===== src/rtl/uart_byte_rx.sv =====
// 8N1 UART receiver, LSB first: two-flop input sync, mid-bit sampling, one-cycle
// data_out_valid / frame_err strobes. A low stop bit parks in BREAK until the line idles.
module uart_byte_rx #(
  parameter int CLK_FREQ = 50_000_000,
  parameter int BAUD     = 115200
) (
  input  logic       sys_clk,
  input  logic       reset,
  input  logic       uart_rx,
  output logic [7:0] data_out,
  output logic       data_out_valid,
  output logic       frame_err
);

  localparam int BAUD_DIV = CLK_FREQ / BAUD;
  localparam int HALF     = BAUD_DIV / 2;
  localparam int CW       = $clog2(BAUD_DIV);

  localparam logic [CW-1:0] HALF_M1 = CW'(HALF - 1);
  localparam logic [CW-1:0] FULL_M1 = CW'(BAUD_DIV - 1);

  // state | meaning
  // IDLE  | line idle, waiting for a low rx_s
  // START | half a bit into the start bit, confirm it is still low
  // DATA  | sampling the 8 data bits at mid-bit
  // STOP  | sampling the stop bit at mid-bit
  // BREAK | stop bit was low, wait for the line to return high
  typedef enum logic [2:0] {
    S_IDLE,
    S_START,
    S_DATA,
    S_STOP,
    S_BREAK
  } state_t;

  state_t        state_q, state_d;
  logic [CW-1:0] cnt_q, cnt_d;
  logic [2:0]    idx_q, idx_d;
  logic [7:0]    shift_q, shift_d;
  logic [7:0]    data_q, data_d;
  logic          valid_q, valid_d;
  logic          ferr_q, ferr_d;
  logic          rx_meta_q, rx_s_q;

  always_ff @(posedge sys_clk) begin
    if (reset) begin
      rx_meta_q <= 1'b1;
      rx_s_q    <= 1'b1;
      state_q   <= S_IDLE;
      cnt_q     <= '0;
      idx_q     <= '0;
      shift_q   <= '0;
      data_q    <= '0;
      valid_q   <= 1'b0;
      ferr_q    <= 1'b0;
    end else begin
      rx_meta_q <= uart_rx;
      rx_s_q    <= rx_meta_q;
      state_q   <= state_d;
      cnt_q     <= cnt_d;
      idx_q     <= idx_d;
      shift_q   <= shift_d;
      data_q    <= data_d;
      valid_q   <= valid_d;
      ferr_q    <= ferr_d;
    end
  end

  always_comb begin
    state_d = state_q;
    cnt_d   = cnt_q;
    idx_d   = idx_q;
    shift_d = shift_q;
    data_d  = data_q;
    valid_d = 1'b0;
    ferr_d  = 1'b0;
    case (state_q)
      S_IDLE: begin
        cnt_d = '0;
        idx_d = '0;
        if (!rx_s_q) state_d = S_START;
      end
      S_START: begin
        if (cnt_q == HALF_M1) begin
          cnt_d   = '0;
          idx_d   = '0;
          // A start bit that is high again at mid-bit was only a glitch.
          state_d = rx_s_q ? S_IDLE : S_DATA;
        end else begin
          cnt_d = cnt_q + 1'b1;
        end
      end
      S_DATA: begin
        if (cnt_q == FULL_M1) begin
          cnt_d          = '0;
          shift_d[idx_q] = rx_s_q;
          idx_d          = idx_q + 3'd1;
          if (idx_q == 3'd7) state_d = S_STOP;
        end else begin
          cnt_d = cnt_q + 1'b1;
        end
      end
      S_STOP: begin
        if (cnt_q == FULL_M1) begin
          cnt_d = '0;
          if (rx_s_q) begin
            data_d  = shift_q;
            valid_d = 1'b1;
            state_d = S_IDLE;
          end else begin
            ferr_d  = 1'b1;
            state_d = S_BREAK;
          end
        end else begin
          cnt_d = cnt_q + 1'b1;
        end
      end
      S_BREAK: begin
        cnt_d = '0;
        if (rx_s_q) state_d = S_IDLE;
      end
      default: begin
        state_d = S_IDLE;
        cnt_d   = '0;
      end
    endcase
  end

  assign data_out       = data_q;
  assign data_out_valid = valid_q;
  assign frame_err      = ferr_q;

endmodule


===== config.mk =====
export PLATFORM = asap7
export DESIGN_NAME = uart_byte_rx
export DESIGN_NICKNAME = d
export VERILOG_FILES = /design/src/rtl/uart_byte_rx.sv
export SDC_FILE = /design/constraint.sdc
export NUM_CORES = 1
export LEC_CHECK = 0
export BUFFER_PORTS_ARGS = -buffer_cell BUFx2_ASAP7_75t_R
export CAP_MARGIN = 15
export CELL_PAD_IN_SITES_DETAIL_PLACEMENT = 0
export CELL_PAD_IN_SITES_GLOBAL_PLACEMENT = 1
export CORE_AREA = 1.2 1.2 8.7 8.9
export CORNER = TC
export CTS_CLUSTER_SIZE = 10
export DETAILED_ROUTE_END_ITERATION = 7
export DIE_AREA = 0 0 9.9 10.1
export PLACE_DENSITY = 0.85
export SKIP_LAST_GASP = 1
export SLEW_MARGIN = 30
export SYNTH_ARGS = -nofsm -noshare
export SYNTH_HDL_FRONTEND = slang
export SYNTH_SLANG_ARGS = --single-unit

===== constraint.sdc =====
# times in ps, capacitances in fF
create_clock -name sys_clk -period 270 [get_ports sys_clk]
set_input_delay 54 -clock sys_clk [delete_from_list [all_inputs] [get_ports sys_clk]]
set_output_delay 54 -clock sys_clk [all_outputs]
set_load 0.5 [all_outputs]

==> results of run 1 <==
## worst min-delay path by stage
stage              start         to  cells after the start
3_5_place_dp   rx_meta_q     rx_s_q                      1
5_1_grt          uart_rx  rx_meta_q                      2
2_1_floorplan  rx_meta_q     rx_s_q                      1
4_1_cts          uart_rx  rx_meta_q                      2
3_3_place_gp   rx_meta_q     rx_s_q                      1
6_report         uart_rx  rx_meta_q                      2
## per-layer routing
layer | track usage, % | vias up | wire length, um | share of wire, %
M4 | 1.452 | 11 | 17 | 4.7
M6 | 0 | 0 | 0 | 0
M5 | 2.264 | 0 | 12 | 3.3
M7 | 0 | - | 0 | 0
M1 | - | 695 | - | -
M2 | 10.38 | 850 | 158 | 44
M3 | 9.028 | 45 | 170 | 47
## stage by stage
step                total power, mW  std cells  hold slack, ps  setup slack (ps)  utilization [%]
global route                 0.3279        269           16.07           0.06395            51.53
global placement             0.2358        262           45.89             10.43            50.24
detailed placement           0.2352        262           46.39             7.686            50.24
finish                       0.3182        269           20.62             8.533            51.53
CTS                          0.3195        269           18.45             8.907            51.50
floorplan                    0.2283        192           45.68             6.835                -
## cells in the final DEF, fill, tap and decap left out, types with 2 or more instances in the layout
cell type / instances
OR4x1: 5
AND4x1: 2
NAND2x1: 21
AO21x1: 10
XOR2x2: 2
AO221x1: 2
AND2x2: 7
OA211x2: 15
AND3x1: 14
OR2x2: 6
OA21x2: 6
BUFx3: 12
NOR2x1: 6
DFFHQNx1: 35
AOI21x1: 6
OR3x1: 9
INVx1: 27
BUFx2: 17
AND4x2: 2
## logic make-up (layout without fill, tap and decap cells)
logic type      Yosys count  count (layout)
flops                    35              35
compound gates           41              41
buf+inv                  36              59
simple gates             77              77
xor+xnor                  3               3
## worst register-to-register path: stages (launching register included)
cell and delay, ps:
DFFHQNx1 73, OR3x1 36, OR4x1 47, OR2x2 28, AO221x1 37, OA211x2 34
## cell type report
type                       count  area (um^2)
timing repair buffer          25        2.070
clock buffer                   7       0.6853
fill                         286        26.33
inverter                      27        1.181
multi-input combinational    121        12.28
sequential                    35        10.21
tap                           54        1.575
## power by group
group / total (mW) / internal [mW] / switching (mW)
logic: 0.0630 / 0.0299 / 0.0331
registers: 0.166 / 0.160 / 0.00644
clock network: 0.0889 / 0.0411 / 0.0478
## flip-flops by register name, summed over array words and instances (netlist names)
name	count
data_out	8
rx_meta_q	1
state_q	3
rx_s_q	1
cnt_q	9
data_out_valid	1
frame_err	1
idx_q	3
shift_q	8
## timing repair
item                                   CTS  global route
gates resized for setup                  0             1
endpoints found under the hold margin    0             0
setup endpoints to repair                0             5
==> impl_metrics.py, run 1 <==
metrics = {
    "run_status": {
        "status": "finished, final reports clean",
    },
    "timing": {
        "relSlewSlack_pct": 81.25,
        "min_period_ps": 261.5,
        "fin_skew_ps": 5.710,
        "fin_crit_sh_pct": 96.84,
        "fmax_mhz": 3825,
        "rsz0062_at_grt": "no",
        "report.final.slew_viol_count": 0,
        "setup_tns_ps": 0,
        "finalSetupViolCount": 0,
        "hold_viol_final": 0,
        "worstMarginPinSlew_ps": 59.99,
    },
    "yosys": {
        "netlist.area_leader.share_pct": 41.72,
        "yosys_warnings": 1,
        "netlist_area_um2": 24.47,
        "yosys.area_share.simple_pct": 29.92,
        "synth_flop_cell": "DFFHQNx1",
        "ys_top_cells_by_area": "DFFHQNx1 42%, NAND2x1 7.5%, OA211x2 7.2%",
        "yosysUniqueCellTypes": 28,
        "async_flop_share_pct": 0,
        "synth-seq-cells": 35,
        "syn_area_per_cell_um2": 0.1274,
        "synth_xor_xnor_area_share_pct": 1.967,
        "synth_top_area_cell": "DFFHQNx1",
        "synth_comb_area_leader": "simple AND/OR/NAND/NOR gates",
        "synthAdderAreaFrac_pct": 0,
        "syn_inst": 192,
        "synth_compound_gate_area_share_pct": 18.24,
        "synth.most_common_cell": "DFFHQNx1",
        "yosysSeqAreaShare_pct": 41.72,
        "synth_nets": 195,
        "synth_common_cells": "35 x DFFHQNx1, 27 x INVx1, 21 x NAND2x1, 15 x OA211x2, 14 x AND3x1",
    },
    "worst_setup_path": {
        "setup.worst_path.start": "cnt_q[6]",
        "worstSetupEndpointType": "register",
        "rr_worst_depth": 5,
        "timing.critical_path.buf_inv": 0,
        "endpoint": "idx_q[1]",
        "cp.arrival_ps": 307,
        "cp_slowest_cell": "DFFHQNx1",
        "rr_endpoint": "idx_q[1]",
        "max_stage_delay_ps": 73,
        "critPathLaunchType": "register",
        "crit_cells": 5,
        "ff2ff_setup_slack_ps": 9,
        "crit_required_ps": 316,
        "crit_family": "simple AND/OR/NAND/NOR gates",
        "path_cells": "OR3x1 > OR4x1 > OR2x2 > AO221x1 > OA211x2",
        "rr_startpoint": "cnt_q[6]",
        "crit_type": "register to register",
        "path_max_fanout": 5,
    },
    "layout": {
        "stdcell_area_um2": 27.99,
        "area_growth_pct": 14.42,
        "antenna_cells": 0,
        "fin_nets": 218,
        "drive_gt1_share_pct": 33.95,
    },
    "routing": {
        "firstDrtPassIters": 3,
        "ant_nets": 0,
        "drtIter0Drc": 36,
        "wirelength_um": 359,
        "drc": 0,
        "via_count": 1601,
        "wl_per_cell_um": 1.335,
        "viasPerCell": 5.952,
    },
    "grt": {
        "grt_max_degree": 23,
        "track_usage_pct": 4.725,
        "grt.overflow.total": 0,
        "grt_pass1_vias": 1413,
        "grt_pass1_wl_um": 610,
    },
    "placed_design": {
        "placed_area_um2": 27.29,
        "place_hpwl_um": 271.1,
        "routabilityCongestion": 0.5183,
        "io_buffers": 12,
    },
    "clock_tree": {
        "clock_sinks": 35,
        "hold_buffers": 0,
        "clk_latency_ps": 51,
        "cts.reportedPaths.clkPinSlew_ps": 32,
        "root_buffer": "BUFx2",
        "htree_levels": 2,
        "cts.path.max_buffers": 2,
        "cts_tree": "built",
        "cts_buffers": 5,
        "post-cts-setup-buffers": 0,
    },
    "floorplan": {
        "num_rows": 27,
        "die_width_um": 9.900,
        "die_area_um2": 99.99,
        "ios": 13,
        "core_um2": 54.33,
        "start_util_pct": 45.03,
        "die_height_um": 10.10,
    },
    "power_and_ir_drop": {
        "power_leakage_nw": 27.08,
        "p_per_area_nw_per_um2": 11370,
        "peakVddDrop_mv": 3.010,
    },
    "hold_path": {
        "hp-class": "input port to register",
    },
    "job": {
        "maxCapViolCount": 0,
    },
}
Power figures use the tool's default switching activity.
==> run 2, diff against run 1 <==
- REMOVE_ABC_BUFFERS: unset -> 1
- clock period: 270 -> 302 ps (I/O delays scaled with it)
==> impl_metrics.py, run 2 (synthesis gave the netlist of run 1 again) <==
metrics = {
    "timing": {
        "fin_crit_sh_pct": 92.66,
        "worstMarginPinSlew_ps": 75.09,
        "min_period_ps": 279.8,
        "fin_skew_ps": 3.940,
        "finalSetupViolCount": 0,
        "fmax_mhz": 3573,
        "report.final.slew_viol_count": 0,
        "relSlewSlack_pct": 76.53,
        "rsz0062_at_grt": "no",
        "setup_tns_ps": 0,
        "hold_viol_final": 0,
    },
    "clock_tree": {
        "root_buffer": "BUFx2",
        "cts.reportedPaths.clkPinSlew_ps": 32,
        "cts_tree": "built",
        "clk_latency_ps": 51,
        "hold_buffers": 0,
        "post-cts-setup-buffers": 0,
        "cts_buffers": 5,
        "clock_sinks": 35,
        "cts.path.max_buffers": 2,
        "htree_levels": 2,
        "cts_resized": 0,
    },
    "layout": {
        "area_growth_pct": 10.55,
        "largest_reg_flops": 9,
        "antenna_cells": 0,
        "seqCellArea_um2": 10.21,
        "layout_commonest_cell": "DFFHQNx1",
        "fin_nets": 210,
        "layoutNonFillerInstCount": 261,
        "stdcell_area_um2": 27.05,
        "post-route-util_pct": 49.79,
        "regMostFlops": "cnt_q",
        "layout_common_cells": "35 x DFFHQNx1, 27 x INVx1, 21 x NAND2x1, 18 x BUFx2, 15 x OA211x2",
        "drive_gt1_share_pct": 30.92,
        "n_fill_cell": 274,
        "multi_input_area_um2": 12.26,
    },
    "worst_setup_path": {
        "max_stage_delay_ps": 75,
        "critPathLaunchType": "register",
        "crit_type": "register to register",
        "ff2ff_setup_slack_ps": 22,
        "cp_slowest_cell": "DFFHQNx1",
        "cp.arrival_ps": 320,
        "crit_required_ps": 342,
        "worstSetupEndpointType": "register",
        "rr_worst_depth": 5,
        "rr_endpoint": "data_out[5]",
        "path_max_fanout": 14,
        "endpoint": "data_out[5]",
        "setup.worst_path.start": "cnt_q[0]",
        "path_cells": "NOR2x2 > AND5x2 > AND4x2 > OR2x2 > OA211x2",
        "rr_startpoint": "cnt_q[0]",
    },
    "routing": {
        "wirelength_um": 361,
        "via_count": 1567,
        "firstDrtPassIters": 3,
        "drc": 0,
        "viasPerCell": 6.004,
        "ant_nets": 0,
        "wl_per_cell_um": 1.383,
        "drtIter0Drc": 24,
    },
    "power_and_ir_drop": {
        "p_per_area_nw_per_um2": 9949,
        "netSwitchingFraction_pct": 29.36,
        "clock_power_share_pct": 24.2,
        "p_sw_mw": 0.07901,
        "peakVddDrop_mv": 1.844,
        "seqPwrFrac_pct": 55.3,
        "p_int_mw": 0.1901,
        "power_leakage_nw": 24.94,
        "p_comb_share_pct": 20.6,
    },
    "placed_design": {
        "io_buffers": 12,
        "placed_area_um2": 26.54,
        "dp_cells": 254,
        "place_hpwl_um": 261.7,
        "routabilityCongestion": 0.4965,
    },
    "hold_path": {
        "hp-class": "input port to register",
        "holdPathStages": 2,
    },
    "job": {
        "maxCapViolCount": 0,
    },
    "grt": {
        "grt_pass1_wl_um": 621,
        "grt_max_degree": 18,
        "track_usage_pct": 4.771,
        "grt_pass1_vias": 1487,
        "grt.overflow.total": 0,
    },
    "floorplan": {
        "core_um2": 54.33,
        "die_width_um": 9.900,
        "die_height_um": 10.10,
        "num_rows": 27,
        "start_util_pct": 45.03,
        "ios": 13,
        "die_area_um2": 99.99,
    },
    "run_status": {
        "status": "finished, final reports clean",
    },
}
-- run 2: final cells by class --
cell class / instances / area share, %
Tap cell: 54 / 5.822
Clock buffer: 6 / 1.617
Timing Repair Buffer: 17 / 4.852
Multi-Input combinational cell: 121 / 45.34
Clock inverter: 1 / 0.2695
Inverter: 27 / 4.367
Sequential cell: 35 / 37.74
-- run 2: metal layers --
metal / share of wire [%] / wire (um) / up-vias / global-route usage, %
M1: - / - / 679 / -
M2: 43 / 157 / 821 / 10.52
M3: 48 / 173 / 55 / 9.313
M4: 5.5 / 20 / 12 / 1.452
M5: 2.8 / 10 / 0 / 2.008
M6: 0 / 0 / 0 / 0
M7: 0 / 0 / - / 0
-- run 2: power by group through the flow --
stage / sequential, mW / combinational, mW / clock (mW)
2_1_floorplan: 0.154 / 0.0469 / 0
3_3_place_gp: 0.155 / 0.0546 / 0
3_5_place_dp: 0.155 / 0.0546 / 0
4_1_cts: 0.149 / 0.0550 / 0.0660
5_1_grt: 0.149 / 0.0579 / 0.0706
6_report: 0.149 / 0.0553 / 0.0650
-- run 2: stage by stage --
| step | power (mW) | setup slack (ps) | hold WS (ps) |
|---|---|---|---|
| after global placement | 0.2093 | 26.79 | 46.14 |
| after global routing | 0.2776 | 13.83 | 22.43 |
| after detailed placement | 0.2094 | 21.96 | 47.05 |
| after floorplan | 0.2014 | 23.80 | 45.68 |
| after CTS | 0.2696 | 21.70 | 25.94 |
| final | 0.2691 | 22.16 | 26.84 |
-- run 2: worst min-delay path by stage --
stage	to	from	slack (ps)
after floorplan	rx_s_q	rx_meta_q	46
after global placement	rx_s_q	rx_meta_q	46
after detailed placement	rx_s_q	rx_meta_q	47
after CTS	rx_meta_q	uart_rx	26
after global routing	rx_meta_q	uart_rx	22
final	rx_meta_q	uart_rx	27
-- run 2: critical path, delay by kind of cell (launching register included) --
| kind | cells | cell delay (ps) |
|---|---|---|
| compound gates | 1 | 26 |
| simple gates | 4 | 165 |
| flops | 1 | 75 |
==> run 3, diff against run 2 <==
- CTS_BUF_LIST: unset -> BUFx16f_ASAP7_75t_R
==> impl_metrics.py, run 3 (synthesis gave the netlist of run 1 again) <==
metrics = {
    "clock_tree": {
        "root_buffer": "BUFx16f",
        "cts_buffers": 5,
        "hold_buffers": 0,
        "htree_levels": 2,
        "clock_sinks": 35,
        "cts.path.max_buffers": 2,
        "cts_tree": "built",
        "cts.reportedPaths.clkPinSlew_ps": 10,
        "post-cts-setup-buffers": 0,
        "clk_latency_ps": 40,
        "cts_resized": 0,
    },
    "timing": {
        "min_period_ps": 276.3,
        "fin_crit_sh_pct": 91.50,
        "relSlewSlack_pct": 76.77,
        "fin_skew_ps": 2.293,
        "report.final.slew_viol_count": 0,
        "finalSetupViolCount": 0,
        "setup_tns_ps": 0,
        "fmax_mhz": 3619,
        "rsz0062_at_grt": "no",
        "worstMarginPinSlew_ps": 74.33,
        "hold_viol_final": 0,
    },
    "power_and_ir_drop": {
        "clock_power_share_pct": 45.3,
        "p_int_mw": 0.2876,
        "peakVddDrop_mv": 3.591,
        "seqPwrFrac_pct": 40.0,
        "p_comb_share_pct": 14.7,
        "power_leakage_nw": 27.11,
        "p_sw_mw": 0.09217,
        "netSwitchingFraction_pct": 24.27,
        "p_per_area_nw_per_um2": 13440,
    },
    "floorplan": {
        "die_height_um": 10.10,
        "num_rows": 27,
        "die_area_um2": 99.99,
        "die_width_um": 9.900,
        "ios": 13,
        "start_util_pct": 45.03,
        "core_um2": 54.33,
    },
    "routing": {
        "via_count": 1577,
        "wl_per_cell_um": 1.391,
        "wirelength_um": 363,
        "viasPerCell": 6.042,
        "firstDrtPassIters": 2,
        "wl_m2_um": 152,
        "ant_nets": 0,
        "drtIter0Drc": 41,
        "wl_m4_um": 20,
        "drc": 0,
        "top_layer_used": "M5",
        "wl_m3_um": 179,
    },
    "placed_design": {
        "io_buffers": 12,
        "routabilityCongestion": 0.4965,
        "place_hpwl_um": 261.7,
    },
    "worst_setup_path": {
        "rr_startpoint": "cnt_q[0]",
        "critPathLaunchType": "register",
        "rr_worst_depth": 5,
        "max_stage_delay_ps": 68,
        "path_cells": "NOR2x2 > AND5x2 > AND4x2 > OR2x2 > OA211x2",
        "crit_type": "register to register",
        "crit_required_ps": 328,
        "ff2ff_setup_slack_ps": 26,
        "worstSetupEndpointType": "register",
        "cp.arrival_ps": 302,
        "cp_slowest_cell": "DFFHQNx1",
        "path_max_fanout": 14,
        "rr_endpoint": "data_out[5]",
    },
    "hold_path": {
        "hp-class": "input port to register",
        "hold_end": "rx_meta_q",
        "holdPathStages": 2,
        "hp-start": "uart_rx",
    },
    "grt": {
        "grt.overflow.total": 0,
        "grt_max_degree": 18,
        "grt_pass1_wl_um": 628,
        "grt_pass1_vias": 1485,
        "track_usage_pct": 4.864,
    },
    "layout": {
        "fin_nets": 210,
        "post-route-util_pct": 52.01,
        "regMostFlops": "cnt_q",
        "drive_gt1_share_pct": 30.43,
        "antenna_cells": 0,
        "layout_commonest_cell": "DFFHQNx1",
        "largest_reg_flops": 9,
        "area_growth_pct": 15.50,
        "layout_common_cells": "35 x DFFHQNx1, 28 x INVx1, 21 x NAND2x1, 15 x OA211x2, 14 x AND3x1",
    },
    "job": {
        "maxCapViolCount": 0,
    },
    "run_status": {
        "status": "finished, final reports clean",
    },
}
## run 3: stage by stage
step           worst slack, ps  instance area (um^2)  cells  total power [mW]  hold slack [ps]
6_report                 25.66                 28.26    261            0.3798            45.12
5_1_grt                  18.21                 28.26    261            0.3889            44.47
4_1_cts                  26.05                 28.26    261            0.3805            45.08
3_5_place_dp             21.96                 26.54    254            0.2094            47.05
3_3_place_gp             26.79                 26.54    254            0.2093            46.14
2_1_floorplan            23.80                 23.65    183            0.2014            45.68
## run 3: worst max path at each step
stage,startpoint,to,slack [ps],cells past startpoint
floorplan,cnt_q[0],data_out[5],24,5
global placement,cnt_q[0],data_out[5],27,5
detailed placement,cnt_q[7],data_out[5],22,5
CTS,cnt_q[7],data_out[5],26,5
global route,cnt_q[7],data_out[5],18,5
finish,cnt_q[0],data_out[5],26,5
## run 3: critical path: cells and delay by family (launching register included)
kind | cells | cell delay, ps
and+or+nand+nor | 4 | 166
DFF | 1 | 68
AOI/OAI and AO/OA | 1 | 26
## run 3: power by group through the flow
stage	registers, mW	logic (mW)	clock network (mW)
2_1_floorplan	0.154	0.0469	0
3_3_place_gp	0.155	0.0546	0
3_5_place_dp	0.155	0.0546	0
4_1_cts	0.152	0.0558	0.173
5_1_grt	0.152	0.0586	0.178
6_report	0.152	0.0559	0.172
## run 3: area by class of cell
type	count	area [um^2]
fillers	260	26.07
multi-input cells	121	12.26
clock buffers	5	1.604
well taps	54	1.575
repair buffers	17	1.312
clock inverters	2	0.1166
inverters	27	1.181
flip-flops and latches	35	10.21
## run 3: per-layer routing
layer | global-route usage (%) | vias to the layer above
M2 | 10.67 | 823
M4 | 1.331 | 14
M3 | 9.598 | 61
M5 | 2.136 | 0
M1 | - | 679
M6 | 0 | 0
M7 | 0 | -
